==> src/rtl/cpu_fetch_pkg.sv <==
// Shared types and constants for the instruction prefetch unit.
//   fetch_state_t   : fetch sequencer states
//   FETCH_MASK_WORD : byte mask driven on every (word) read
//   fetch_entry_t   : queue entry layout {data, pc, misaligned} for the default 32-bit PC
//   fetch_entry_width(): packed entry width for an arbitrary PC width
package cpu_fetch_pkg;

  typedef enum logic [1:0] {
    FETCH_IDLE,
    FETCH_WAIT,
    FETCH_DISCARD,
    FETCH_HALT
  } fetch_state_t;

  localparam logic [3:0] FETCH_MASK_WORD = 4'b1111;

  localparam int unsigned FETCH_PC_WIDTH = 32;

  typedef struct packed {
    logic [31:0]               data;
    logic [FETCH_PC_WIDTH-1:0] pc;
    logic                      misaligned;
  } fetch_entry_t;

  // The queue stores entries as flat vectors so the PC width can follow ADDR_WIDTH.
  function automatic int unsigned fetch_entry_width(input int unsigned addr_width);
    return 32 + addr_width + 1;
  endfunction

endpackage

==> src/rtl/cpu_fetch_fifo.sv <==
// Synchronous FIFO holding fetched instruction entries.
// Ports:
//   clk, rst     : clock, asynchronous active-low reset
//   push         : write push_data at the tail
//   pop          : drop the head entry (ignored when empty)
//   clear        : empty the queue; wins over push and pop
//   push_data    : entry to write
//   head         : head entry, all zeros when empty
//   count        : number of valid entries (0..DEPTH)
module cpu_fetch_fifo
  import cpu_fetch_pkg::*;
#(
  parameter int unsigned DEPTH = 4,
  parameter int unsigned WIDTH = fetch_entry_width(32)
) (
  input  logic                     clk,
  input  logic                     rst,
  input  logic                     push,
  input  logic                     pop,
  input  logic                     clear,
  input  logic [WIDTH-1:0]         push_data,
  output logic [WIDTH-1:0]         head,
  output logic [$clog2(DEPTH):0]   count
);

  localparam int unsigned PW = $clog2(DEPTH);
  localparam logic [PW:0] FULL_COUNT = (PW + 1)'(DEPTH);

  logic [WIDTH-1:0] mem_q [DEPTH];
  logic [PW-1:0]    wr_ptr_q, rd_ptr_q;
  logic [PW:0]      count_q;
  logic             do_push, do_pop;

  assign do_pop  = pop && (count_q != '0) && !clear;
  // A push into a full queue is only legal when the head leaves on the same edge.
  assign do_push = push && ((count_q != FULL_COUNT) || do_pop) && !clear;

  always_ff @(posedge clk or negedge rst) begin
    if (!rst) begin
      wr_ptr_q <= '0;
      rd_ptr_q <= '0;
      count_q  <= '0;
    end else if (clear) begin
      wr_ptr_q <= '0;
      rd_ptr_q <= '0;
      count_q  <= '0;
    end else begin
      if (do_push) wr_ptr_q <= wr_ptr_q + 1'b1;
      if (do_pop)  rd_ptr_q <= rd_ptr_q + 1'b1;
      unique case ({do_push, do_pop})
        2'b10:   count_q <= count_q + 1'b1;
        2'b01:   count_q <= count_q - 1'b1;
        default: count_q <= count_q;
      endcase
    end
  end

  // Storage needs no reset: head is masked to zero while the queue is empty.
  always_ff @(posedge clk) begin
    if (do_push) mem_q[wr_ptr_q] <= push_data;
  end

  assign head  = (count_q != '0) ? mem_q[rd_ptr_q] : '0;
  assign count = count_q;

endmodule

==> src/rtl/cpu_fetch_unit.sv <==
// Instruction prefetch unit: runs word reads on the ma_* bus ahead of execution and
// queues {data, pc, misaligned} entries for the execute stage.
// Optional build macro: CPU_FETCH_STATS_EN adds stat_fetched / stat_discarded counters.
// Ports:
//   clk, rst           : clock, asynchronous active-low reset
//   redirect           : flush queue, restart fetch at redirect_addr
//   inst_valid/ready   : head handshake; inst_data, inst_pc, inst_misaligned = head entry
//   ma_addr, ma_rd_req : read address and level request, held until ma_done
//   ma_data_mask       : constant full-word mask
//   ma_data_in, ma_done: read data and completion strobe
module cpu_fetch_unit
  import cpu_fetch_pkg::*;
#(
  parameter int unsigned           ADDR_WIDTH      = 32,
  parameter int unsigned           DEPTH           = 4,
  parameter logic [ADDR_WIDTH-1:0] EXEC_START_ADDR = ADDR_WIDTH'(32'h4000_0000)
) (
  input  logic                  clk,
  input  logic                  rst,
  input  logic                  redirect,
  input  logic [ADDR_WIDTH-1:0] redirect_addr,
  output logic                  inst_valid,
  input  logic                  inst_ready,
  output logic [31:0]           inst_data,
  output logic [ADDR_WIDTH-1:0] inst_pc,
  output logic                  inst_misaligned,
  output logic [ADDR_WIDTH-1:0] ma_addr,
  output logic                  ma_rd_req,
  output logic [3:0]            ma_data_mask,
  input  logic [31:0]           ma_data_in,
  input  logic                  ma_done
`ifdef CPU_FETCH_STATS_EN
  ,
  output logic [31:0]           stat_fetched,
  output logic [31:0]           stat_discarded
`endif
);

  localparam int unsigned EW = fetch_entry_width(ADDR_WIDTH);
  localparam int unsigned CW = $clog2(DEPTH) + 1;
  localparam logic [CW-1:0] FULL_COUNT = CW'(DEPTH);

  fetch_state_t          state_q, state_d;
  logic [ADDR_WIDTH-1:0] fetch_pc_q, fetch_pc_d;
  logic [ADDR_WIDTH-1:0] addr_q, addr_d;
  logic                  req_q, req_d;

  logic          push, pop_fire, dropped, has_free;
  logic [EW-1:0] push_data, head;
  logic [CW-1:0] count, occ_after;

  // Redirect wins over a pop in the same cycle.
  assign pop_fire  = inst_valid && inst_ready && !redirect;
  assign occ_after = count - CW'(pop_fire);
  assign has_free  = occ_after < FULL_COUNT;

  cpu_fetch_fifo #(
    .DEPTH (DEPTH),
    .WIDTH (EW)
  ) u_fifo (
    .clk       (clk),
    .rst       (rst),
    .push      (push),
    .pop       (pop_fire),
    .clear     (redirect),
    .push_data (push_data),
    .head      (head),
    .count     (count)
  );

  always_ff @(posedge clk or negedge rst) begin
    if (!rst) begin
      state_q    <= FETCH_IDLE;
      fetch_pc_q <= EXEC_START_ADDR;
      addr_q     <= EXEC_START_ADDR;
      req_q      <= 1'b0;
    end else begin
      state_q    <= state_d;
      fetch_pc_q <= fetch_pc_d;
      addr_q     <= addr_d;
      req_q      <= req_d;
    end
  end

  always_comb begin
    state_d    = state_q;
    fetch_pc_d = fetch_pc_q;
    addr_d     = addr_q;
    req_d      = req_q;
    push       = 1'b0;
    push_data  = {32'h0, fetch_pc_q, 1'b0};
    dropped    = 1'b0;

    unique case (state_q)
      FETCH_IDLE: begin
        // No request is outstanding here, so the free-slot check also reserves the slot
        // the next read will complete into.
        if (!redirect && has_free) begin
          if (fetch_pc_q[1:0] != 2'b00) begin
            push      = 1'b1;
            push_data = {32'h0, fetch_pc_q, 1'b1};
            state_d   = FETCH_HALT;
          end else begin
            req_d   = 1'b1;
            addr_d  = fetch_pc_q;
            state_d = FETCH_WAIT;
          end
        end
      end
      FETCH_WAIT: begin
        if (ma_done) begin
          req_d   = 1'b0;
          state_d = FETCH_IDLE;
          if (redirect) begin
            dropped = 1'b1;
          end else begin
            push       = 1'b1;
            push_data  = {ma_data_in, fetch_pc_q, 1'b0};
            fetch_pc_d = fetch_pc_q + ADDR_WIDTH'(4);
          end
        end else if (redirect) begin
          state_d = FETCH_DISCARD;
        end
      end
      FETCH_DISCARD: begin
        // Request stays up with a stable address until the bus finishes; data is dropped.
        if (ma_done) begin
          req_d   = 1'b0;
          dropped = 1'b1;
          state_d = FETCH_IDLE;
        end
      end
      FETCH_HALT: begin
        if (redirect) state_d = FETCH_IDLE;
      end
      default: state_d = FETCH_IDLE;
    endcase

    if (redirect) fetch_pc_d = redirect_addr;
  end

  assign inst_valid      = (count != '0);
  assign inst_data       = head[EW-1 -: 32];
  assign inst_pc         = head[ADDR_WIDTH:1];
  assign inst_misaligned = head[0];
  assign ma_addr         = addr_q;
  assign ma_rd_req       = req_q;
  assign ma_data_mask    = FETCH_MASK_WORD;

`ifdef CPU_FETCH_STATS_EN
  logic [31:0] stat_fetched_q, stat_discarded_q;
  logic [31:0] flushed;

  // Entries still queued at a redirect are lost along with any dropped read.
  assign flushed = redirect ? 32'(count) : 32'h0;

  always_ff @(posedge clk or negedge rst) begin
    if (!rst) begin
      stat_fetched_q   <= '0;
      stat_discarded_q <= '0;
    end else begin
      stat_fetched_q   <= stat_fetched_q + 32'(push);
      stat_discarded_q <= stat_discarded_q + 32'(dropped) + flushed;
    end
  end

  assign stat_fetched   = stat_fetched_q;
  assign stat_discarded = stat_discarded_q;
`endif

endmodule

==> config.mk <==
export PLATFORM = ihp-sg13g2
export DESIGN_NAME = cpu_fetch_unit
export DESIGN_NICKNAME = d
export VERILOG_FILES = /design/src/rtl/cpu_fetch_pkg.sv /design/src/rtl/cpu_fetch_fifo.sv /design/src/rtl/cpu_fetch_unit.sv
export SDC_FILE = /design/constraint.sdc
export NUM_CORES = 1
export LEC_CHECK = 0
export ABC_AREA = 1
export ABC_CLOCK_PERIOD_IN_PS = 3070
export BUFFER_PORTS_ARGS = -buffer_cell sg13g2_buf_2
export CORE_MARGIN = 20
export CORE_UTILIZATION = 59
export DETAILED_ROUTE_END_ITERATION = 8
export PLACE_DENSITY = 0.91
export SLEW_MARGIN = 30
export SYNTH_ARGS = -nofsm -noshare
export SYNTH_HDL_FRONTEND = slang
export SYNTH_SLANG_ARGS = --single-unit
export TNS_END_PERCENT = 10
==> constraint.sdc <==
create_clock -name clk -period 3.07 [get_ports clk]
set_clock_uncertainty 0.05 [all_clocks]
set_input_delay 0.1535 -clock clk [delete_from_list [all_inputs] [get_ports clk]]
set_output_delay 0.1535 -clock clk [all_outputs]
set_load 0.1 [all_outputs]
==> reports/results.tsv, run 1 <==
stage	metric	value	unit
min_path	min_to	fetch_pc_q[10]$_DFFE_PN0P_	
synth	synthCells	1756	
setup_path	crit_chain	inv_2 -> nor3_2 -> nand4_1 -> nor3_2 -> nand4_1 -> buf_1 -> nor3_2 -> nand4_1 -> nor3_2 -> nand4_1 -> buf_2 -> nor3_2 -> nand2_1 -> nand2_1 -> nand3_1 -> nand2_1 -> nand2_2	
layout	nets	2377	
placed_design	io_buffers	167	
synth	ys_types	24	
layout	syn_to_final_growth	22.7	%
setup_path	crit_path_frequent_cell	nor3_2	
grt	grt_overflow	0	
die	ioPinCount	172	
pwr	clockPowerShare	0.204	
pwr	p_comb_frac	0.327	
sta	tightest_slew	0.580	ns
route	dr_total_vias	13700	
route	drt_iter0_markers	783	
sta	period_share	0.896	
setup_path	critPathMaxFanout	6	
die	die_y	260	µm
cts	numCtsBuffers	51	
route	drc	0	
sta	rsz0062_at_grt	false	
setup_path	critical-path-max-stage-delay	0.28	ns
setup_path	worstSetupPathType	reg -> reg	
sta	drv_fanout	0	
pwr	swShare	0.341	
cts	cts.sinks	334	
layout	final_common_cell	dfrbpq_1	
placed_design	dpl.cell_count	2234	
cts	path_clk_slew	0.03	ns
setup_path	r2r_end	fetch_pc_q[30]$_DFFE_PN1P_	
setup_path	r2r_slack	0.32	ns
sta	final_max_slew_viol_count	0	
route	drt-pass1-iter-count	4	
synth	synth-seq-cells	334	
pwr	intPower	12.1	mW
pwr	powerDensity	524	mW/mm²
grt	grt_pass1_vias	13600	
grt	grt_first_pass_wirelength	92.8	mm
die	die-width	260	µm
cts	cts_tree	done	
setup_path	cp-start-kind	flip-flop	
sta	setup_tns	0	ns
layout	final_cell_mix	dfrbpq_1 (334), a21oi_1 (295), tiehi (264), o21ai_1 (225), buf_1 (187)	
grt	antenna_found_initial	0	
setup_path	cp_top_family	simple AND/OR/NAND/NOR gates	
die	tapCellCount	0	
pwr	leakage	1030	nW
pwr	ir_drop	11.9	mV
placed_design	dp_hpwl	45.0	mm
synth	synth_warnings	1	
placed_design	placed_area	0.0323	mm²
cts	cts_resized	0	
layout	fin_area	0.0351	mm²
pwr	switchingPower	6.26	mW
sta	finalSetupViolations	0	
synth	syn_area_per_cell	16.3	µm²
pwr	p_total	18.4	mW
route	drtAntennaViolNets	0	
min_path	worstHoldPathType	in -> reg	
cts	root_buffer	buf_8	
route	routed_wl	60.1	mm
layout	num_antenna_cells	0	
grt	grt_max_degree	9	
cts	cts_max_path_buffers	3	
pwr	seqPwrFrac	0.469	
synth	syn_area	0.0286	mm²
status	status	finished, final reports clean	
layout	layout-drive-gt1-share	0.104	
setup_path	end_kind	flip-flop	
sta	fin_crit	2.75	ns
run	drv_cap	0	
setup_path	rr_startpoint	fetch_pc_q[4]$_DFFE_PN0P_	
layout	final_core_util	0.740	
layout	fin_cells	2313	
min_path	hold_depth	3	
grt	grtUsageTotal	0.113	
min_path	hold_start	redirect_addr[10]	
setup_path	required	3.22	ns
layout	fillers	1921	
route	wl_per_cell	26.0	µm
die	core	0.0474	mm²
setup_path	worstPathArrival	2.90	ns
sta	fmax	363	MHz
synth	yosysSeqAreaShare	0.573	
cts	clock_latency	0.32	ns
die	die_area	0.0676	mm²
sta	hold_viol_final	0	
placed_design	gp_congestion	0.566	
die	initial_core_util	0.603	
setup_path	rr_worst_depth	17	
cts	htreeDepth	3	
route	viasPerCell	5.92	
die	rows	57	
setup_path	critPathSlowestCell	nand4_1	
sta	slew_headroom	0.769	
setup_path	crit_buf_inv	3	
==> tightest hold or removal path, stage by stage <==
cell	delay [ns]
buf_2	0.06
nand2_1	0.04
nand3_1	0.08
==> kinds of logic (layout without fill, tap and decap cells) <==
group                     after synthesis  in the layout  synth area share
xor gates and xnor gates                6              6           0.00305
DFF                                   334            334             0.573
muxes                                  64             64            0.0406
and+or+nand+nor                       518            518             0.146
other                                   1            264          0.000254
buffers and inverters                 293            587            0.0652
AOI/OAI and AO/OA                     540            540             0.173
==> worst max path at each step <==
stage | start | end | cells past startpoint
2_1_floorplan | fetch_pc_q[4]$_DFFE_PN0P_ | fetch_pc_q[30]$_DFFE_PN1P_ | 16
3_5_place_dp | fetch_pc_q[4]$_DFFE_PN0P_ | fetch_pc_q[30]$_DFFE_PN1P_ | 16
4_1_cts | fetch_pc_q[4]$_DFFE_PN0P_ | fetch_pc_q[30]$_DFFE_PN1P_ | 16
5_1_grt | state_q[1]$_DFFE_PN0P_ | u_fifo.mem_q[1][20]$_DFFE_PP_ | 14
6_report | fetch_pc_q[4]$_DFFE_PN0P_ | fetch_pc_q[30]$_DFFE_PN1P_ | 17
3_3_place_gp | fetch_pc_q[4]$_DFFE_PN0P_ | fetch_pc_q[30]$_DFFE_PN1P_ | 16
==> final cells by class <==
type / instances / area (µm²) / area share
repair buffers: 376 / 3200 / 0.0911
clock inverters: 1 / 7.26 / 0.000207
flip-flops and latches: 334 / 16400 / 0.467
multi-input cells: 1128 / 10300 / 0.295
inverters: 153 / 838 / 0.0239
clock buffers: 57 / 2390 / 0.0682
tie cells: 264 / 1920 / 0.0547
==> synthesized netlist by cell type <==
cell,number,share of area
dfrbpq_1,334,0.57
a21oi_1,295,0.094
o21ai_1,225,0.071
nand2_1,174,0.044
nor2_1,158,0.040
inv_1,150,0.029
buf_1,138,0.035
nand2b_1,66,0.021
mux2_1,64,0.041
nand3_1,63,0.020
nor2b_1,35,0.011
a22oi_1,19,0.0072
nor3_1,6,0.0019
xnor2_1,6,0.0030
nand4_1,5,0.0019
nor3_2,5,0.0029
inv_2,3,0.00076
nand3b_1,3,0.0013
nand2_2,2,0.00076
a21o_1,1,0.00044
and3_1,1,0.00044
buf_2,1,0.00032
buf_4,1,0.00051
tiehi,1,0.00025
==> per-stage QoR <==
stage                     hold slack (ns)  worst slack, ns
after global routing              0.00173           0.0673
after detailed placement            0.221            0.277
after global placement              0.215            0.470
after floorplan                     0.201            0.866
after CTS                        0.000293            0.239
final                              0.0226            0.318
==> sequential cells by signal (all words and copies together), names as in the netlist <==
signal,count
fetch_pc_q,32
ma_addr,32
ma_rd_req,1
state_q,2
u_fifo.count,3
u_fifo.mem_q,260
u_fifo.rd_ptr_q,2
u_fifo.wr_ptr_q,2
==> power groups by stage <==
| stage | Clock [mW] | Combinational (mW) | Sequential, mW |
|---|---|---|---|
| final | 3.75 | 6.01 | 8.62 |
| after global routing | 3.90 | 6.44 | 8.71 |
| after CTS | 3.76 | 5.99 | 8.61 |
| after detailed placement | 0 | 5.92 | 8.65 |
| after global placement | 0 | 5.74 | 8.58 |
| after floorplan | 0 | 3.94 | 9.13 |
==> timing repair <==
item                                    4_1_cts  5_1_grt
setup buffers                                 0        4
endpoints found under the setup margin        0        2
hold endpoints to repair                     17        0
hold buffers                                 17        0
==> routing by layer <==
layer / up-vias / wire [µm] / GRT usage
Metal5: - / 28 / 0
Metal1: 6932 / - / -
Metal4: 4 / 2740 / 0.00376
Metal2: 6285 / 32300 / 0.295
Metal3: 483 / 25100 / 0.168
Power figures use the tool's default switching activity.
==> run 2, diff against run 1 <==
--- a/config.mk
+++ b/config.mk
@@ -8,10 +8,13 @@
 export ABC_AREA = 1
 export ABC_CLOCK_PERIOD_IN_PS = 3070
 export BUFFER_PORTS_ARGS = -buffer_cell sg13g2_buf_2
+export CELL_PAD_IN_SITES_DETAIL_PLACEMENT = 1
+export CELL_PAD_IN_SITES_GLOBAL_PLACEMENT = 1
 export CORE_MARGIN = 20
-export CORE_UTILIZATION = 59
+export CORE_UTILIZATION = 47
+export CTS_CLUSTER_DIAMETER = 80
 export DETAILED_ROUTE_END_ITERATION = 8
-export PLACE_DENSITY = 0.91
+export PLACE_DENSITY = 0.9
 export SLEW_MARGIN = 30
 export SYNTH_ARGS = -nofsm -noshare
 export SYNTH_HDL_FRONTEND = slang
==> run 2 against run 1 <==
Sequential power is essentially flat. First-iteration DRC count shrank 9.3%. Combinational power grew 2%. Clock power grew 3%. Largest power group unchanged.
==> reports/results.tsv, run 2 (synthesized netlist as in run 1, its figures left out) <==
stage	metric	value	unit
route	top_layer_used	Metal4	
placed_design	placed_area	0.0324	mm²
sta	period_share	0.921	
die	ioPinCount	172	
route	drt-metal2-wl	39.9	mm
die	initial_core_util	0.480	
route	drtAntennaViolNets	0	
route	routed_wl	68.0	mm
layout	largest_register_ffs	260	
sta	fmax	354	MHz
route	wl_metal4	1.44	mm
pwr	ir_drop	7.66	mV
die	core	0.0596	mm²
die	rows	64	
cts	cts.sinks	334	
grt	grt_first_pass_wirelength	104	mm
placed_design	pre_cts_ws	0.202	ns
die	tapCellCount	0	
placed_design	io_buffers	167	
layout	final_core_util	0.595	
grt	grtUsageTotal	0.107	
layout	final_common_cell	dfrbpq_1	
cts	path_clk_slew	0.03	ns
die	die-width	287	µm
grt	grt_overflow	0	
cts	cts_max_path_buffers	3	
layout	num_antenna_cells	0	
setup_path	end_kind	flip-flop	
sta	tightest_slew	0.463	ns
sta	holdWs	0.0322	ns
placed_design	gp_congestion	0.511	
pwr	leakage	1460	nW
sta	slew_headroom	0.815	
grt	grt_max_degree	9	
route	drc	0	
cts	clock_latency	0.33	ns
setup_path	worstSetupPathType	reg -> reg	
route	wl_metal3	26.7	mm
layout	syn_to_final_growth	23.9	%
placed_design	dp_hpwl	50.1	mm
route	wl_per_cell	29.2	µm
status	status	finished, final reports clean	
grt	grt_pass1_vias	14300	
cts	cts_resized	0	
sta	setup_tns	0	ns
sta	fin_crit	2.83	ns
layout	regMostFlops	u_fifo.mem_q	
layout	final_cell_mix	dfrbpq_1 (334), a21oi_1 (295), tiehi (264), o21ai_1 (225), buf_1 (182)	
run	drv_cap	0	
layout	nets	2396	
sta	hold_viol_final	0	
setup_path	critPathMaxFanout	6	
layout	layout-drive-gt1-share	0.107	
route	dr_total_vias	13700	
cts	cts_tree	done	
setup_path	required	3.23	ns
cts	root_buffer	buf_8	
setup_path	cp-start-kind	flip-flop	
sta	finalSetupViolations	0	
cts	htreeDepth	3	
grt	antenna_found_initial	0	
sta	rsz0062_at_grt	false	
cts	numCtsBuffers	52	
route	drt-pass1-iter-count	5	
pwr	powerDensity	526	mW/mm²
die	die_area	0.0821	mm²
min_path	worstHoldPathType	in -> reg	
setup_path	worstPathArrival	2.98	ns
route	viasPerCell	5.87	
sta	drv_fanout	0	
sta	fin_ws	0.241	ns
layout	fin_area	0.0354	mm²
sta	final_max_slew_viol_count	0	
route	drt_iter0_markers	710	
die	die_y	287	µm
run 2: changes by cell type in the layout (fill, tap and decap cells not counted), moves of 3 or more:
cell / before / now
buf_4: 0 / 3
buf_1: 187 / 182
buf_2: 172 / 176
dlygate4sd3_1: 17 / 32
run 2: layout make-up:
type                       instances  area, µm²
clock inverter                     1       10.9
tie                              264       1920
multi-input combinational       1128      10300
clock buffer                      58       2430
timing repair buffer             394       3510
sequential                       334      16400
fill                            4004      24200
inverter                         153        838
run 2: through the flow:
| step | cells | power, mW |
|---|---|---|
| floorplan | 2019 | 13.1 |
| global placement | 2239 | 14.4 |
| detailed placement | 2239 | 14.7 |
| CTS | 2330 | 18.6 |
| global route | 2332 | 19.3 |
| finish | 2332 | 18.6 |
run 2: metal layers:
metal,vias up,track usage
Metal1,6969,-
Metal2,6469,0.294
Metal3,253,0.149
Metal4,0,0.00111
Metal5,-,0
run 2: power breakdown:
| part | internal, mW | switching [mW] |
|---|---|---|
| logic | 1.54 | 4.59 |
| clock network | 2.52 | 1.33 |
| registers | 8.13 | 0.509 |
run 2: critical path, stage by stage, from the launching register on:
cell	delay (ns)
dfrbpq_1	0.23
inv_2	0.09
nor3_2	0.16
nand4_1	0.30
nor3_2	0.23
nand4_1	0.20
nor3_2	0.18
nand4_1	0.29
nor3_2	0.22
nand4_1	0.17
buf_4	0.12
nor3_2	0.11
nand2_1	0.12
nand2_1	0.06
nand3_1	0.09
nand2_1	0.06
nand2_2	0.04
run 2: timing repair:
action | in CTS | in global routing
endpoints found under the setup margin | 0 | 3
hold endpoints to repair | 29 | 0
setup buffers | 0 | 2
hold buffers | 32 | 0
run 2: worst paths after layout:
check / start / cells past startpoint / slack, ns / endpoint
max in group asynchronous: rst / 5 / 1.71 / ma_addr[7]$_DFFE_PN0P_
worst min register to register: ma_addr[0]$_DFFE_PN0P_ / 1 / 0.23 / ma_addr[0]$_DFFE_PN0P_
worst max-delay path: fetch_pc_q[4]$_DFFE_PN0P_ / 16 / 0.24 / fetch_pc_q[30]$_DFFE_PN1P_
min in group asynchronous: rst / 2 / 0.38 / ma_addr[21]$_DFFE_PN0P_
worst max register to register: fetch_pc_q[4]$_DFFE_PN0P_ / 16 / 0.24 / fetch_pc_q[30]$_DFFE_PN1P_
worst min-delay path: redirect_addr[25] / 3 / 0.03 / fetch_pc_q[25]$_DFFE_PN0P_
==> run 3, diff against run 2 <==
--- a/config.mk
+++ b/config.mk
@@ -5,13 +5,12 @@
 export SDC_FILE = /design/constraint.sdc
 export NUM_CORES = 1
 export LEC_CHECK = 0
-export ABC_AREA = 1
 export ABC_CLOCK_PERIOD_IN_PS = 3070
 export BUFFER_PORTS_ARGS = -buffer_cell sg13g2_buf_2
 export CELL_PAD_IN_SITES_DETAIL_PLACEMENT = 1
 export CELL_PAD_IN_SITES_GLOBAL_PLACEMENT = 1
 export CORE_MARGIN = 20
-export CORE_UTILIZATION = 47
+export CORE_UTILIZATION = 49
 export CTS_CLUSTER_DIAMETER = 80
 export DETAILED_ROUTE_END_ITERATION = 8
 export PLACE_DENSITY = 0.9
==> run 3 against run 2 <==
Clock power grew 2%. Global-route usage grew 0.98 points. Sequential power fell by 6.1%. Critical path depth decreased by 9. Highest routed layer unchanged.
==> reports/results.tsv, run 3 <==
stage	metric	value	unit
sta	finalSetupViolations	0	
layout	final_core_util	0.622	
cts	postCtsSetupRepairBufs	0	
synth	synth_top_area_frac	0.586	
route	viasPerCell	6.53	
placed_design	io_buffers	167	
setup_path	critPathCapture	u_fifo.mem_q[0][34]$_DFFE_PP_	
setup_path	r2r_end	u_fifo.mem_q[0][34]$_DFFE_PP_	
route	drtAntennaViolNets	0	
layout	final_common_cell	dfrbpq_1	
cts	cts_resized	0	
synth	ys_types	29	
sta	tightest_slew	0.751	ns
layout	num_antenna_cells	0	
cts	cts.sinks	334	
layout	regMostFlops	u_fifo.mem_q	
layout	syn_to_final_growth	24.3	%
grt	grt_pass1_vias	12400	
pwr	leakage	1370	nW
cts	clock_latency	0.33	ns
run	drv_cap	0	
cts	path_clk_slew	0.03	ns
layout	nets	1942	
setup_path	rr_startpoint	state_q[0]$_DFFE_PN0P_	
layout	final_cell_mix	dfrbpq_1 (334), tiehi (264), nand2_1 (184), buf_2 (170), o21ai_1 (148)	
sta	fin_crit	2.34	ns
layout	layout-drive-gt1-share	0.124	
grt	grt_first_pass_wirelength	104	mm
synth	syn_area_per_cell	21.3	µm²
synth	synth_top_area_cell	dfrbpq_1	
route	drc	0	
setup_path	worstSetupPathType	reg -> reg	
min_path	worstHoldPathType	in -> reg	
placed_design	dp_hpwl	46.2	mm
die	core	0.0558	mm²
synth	syn_area	0.0279	mm²
synth	synthFlopType	dfrbpq_1	
cts	htreeDepth	3	
setup_path	end_kind	flip-flop	
synth	yosysSeqAreaShare	0.586	
grt	grtUsagemetal2	0.336	
synth	synth-seq-cells	334	
die	ioPinCount	172	
sta	setup_tns	0	ns
sta	fmax	428	MHz
setup_path	rr_worst_depth	7	
layout	largest_register_ffs	260	
placed_design	gp_congestion	0.506	
setup_path	critPathMaxFanout	8	
grt	grt_max_degree	9	
grt	grtUsagemetal3	0.146	
route	drt-pass1-iter-count	5	
grt	metal4_usage	0.00722	
die	die_area	0.0776	mm²
status	status	finished, final reports clean	
synth	synth_area_leaders	dfrbpq_1 (59%), mux4_1 (8.9%), mux2_1 (7.7%), o21ai_1 (4.8%), nand2_1 (4.8%)	
die	rows	62	
route	dr_total_vias	12300	
layout	fin_area	0.0347	mm²
placed_design	placed_area	0.0312	mm²
sta	rsz0062_at_grt	false	
grt	antenna_found_initial	0	
synth	synthCells	1310	
setup_path	r2r_slack	0.73	ns
setup_path	cp-start-kind	flip-flop	
grt	grt_most_used_layer	Metal2	
min_path	hold_depth	3	
pwr	powerDensity	496	mW/mm²
setup_path	worstPathArrival	2.50	ns
die	tapCellCount	0	
cts	cts_max_path_buffers	3	
route	routed_wl	71.6	mm
sta	slew_headroom	0.701	
sta	drv_fanout	0	
grt	grtUsageTotal	0.117	
pwr	ir_drop	6.81	mV
synth	synth_warnings	1	
synth	synth.most_common_cell	dfrbpq_1	
synth	synth_common_cells	dfrbpq_1 (334), nand2_1 (184), o21ai_1 (148)	
cts	root_buffer	buf_8	
sta	final_max_slew_viol_count	0	
setup_path	required	3.23	ns
cts	cts_tree	done	
setup_path	critPathLaunch	state_q[0]$_DFFE_PN0P_	
route	wl_per_cell	38.1	µm
cts	numCtsBuffers	52	
die	die-width	279	µm
min_path	hold_start	ma_data_in[11]	
sta	period_share	0.761	
layout	fillers	3302	
sta	hold_viol_final	0	
die	die_y	279	µm
cts	hold_buffers	62	
route	drt_iter0_markers	954	
grt	grt_overflow	0	
die	initial_core_util	0.500	
[run 3: cell types whose count changed in the layout (fill, tap and decap cells not counted), sizes merged, moves of 34 or more]
cell,previous run,this run
nor2,158,20
nand3,63,14
mux2,64,118
o21ai,225,148
mux4,0,65
inv,154,83
nor2b,35,1
a21oi,295,8
buf,420,369
a22oi,19,64
and2,0,69
nand2b,66,8
[run 3: cells by family after synthesis]
family	count (synthesis)	synth area share
xor gates and xnor gates	34	0.0177
AOI/OAI and AO/OA	220	0.0756
buffers and inverters	211	0.0583
muxes	183	0.165
and+or+nand+nor	327	0.0963
DFF	334	0.586
other	1	0.000260
[run 3: cell type report]
| class | count | area [µm²] | share of cell area |
|---|---|---|---|
| Clock buffer | 58 | 2430 | 0.0702 |
| Tie cell | 264 | 1920 | 0.0552 |
| Timing Repair Buffer | 375 | 3620 | 0.104 |
| Clock inverter | 1 | 10.9 | 0.000314 |
| Sequential cell | 334 | 16400 | 0.472 |
| Multi-Input combinational cell | 764 | 9910 | 0.286 |
| Inverter | 82 | 446 | 0.0129 |
[run 3: per-layer routing]
metal / up-vias / routed length (µm)
Metal1: 5711 / -
Metal2: 6111 / 41900
Metal3: 439 / 25700
Metal4: 0 / 4030
Metal5: - / 0
[run 3: critical path, cell delays in order (launching register included)]
cell	delay, ns
dfrbpq_1	0.21
nand3b_1	0.34
nor2_1	0.34
nand2_1	0.15
nor3_1	0.60
buf_1	0.32
a22oi_1	0.16
inv_1	0.05
[run 3: worst min-delay path by stage]
| stage | to | slack [ns] |
|---|---|---|
| 6_report | u_fifo.mem_q[2][44]$_DFFE_PP_ | 0.01 |
| 5_1_grt | state_q[1]$_DFFE_PN0P_ | 0.004 |
| 4_1_cts | state_q[1]$_DFFE_PN0P_ | 0.0006 |
| 3_5_place_dp | ma_addr[1]$_DFFE_PN0P_ | 0.22 |
| 3_3_place_gp | ma_addr[1]$_DFFE_PN0P_ | 0.21 |
| 2_1_floorplan | fetch_pc_q[0]$_DFFE_PN0P_ | 0.20 |
[run 3: power by group]
group          switching [mW]  internal [mW]  total, mW
Clock                    1.41           2.53       3.94
Sequential              0.559           7.55       8.11
Combinational            3.35           1.80       5.15
[run 3: through the flow]
stage	std cells	setup slack (ns)	hold WS (ns)	power, mW
2_1_floorplan	1573	1.46	0.201	11.9
3_3_place_gp	1755	0.945	0.214	12.9
3_5_place_dp	1755	0.832	0.217	13.1
4_1_cts	1876	0.756	0.000648	17.0
5_1_grt	1878	0.587	0.00379	17.7
6_report	1878	0.733	0.0138	17.2
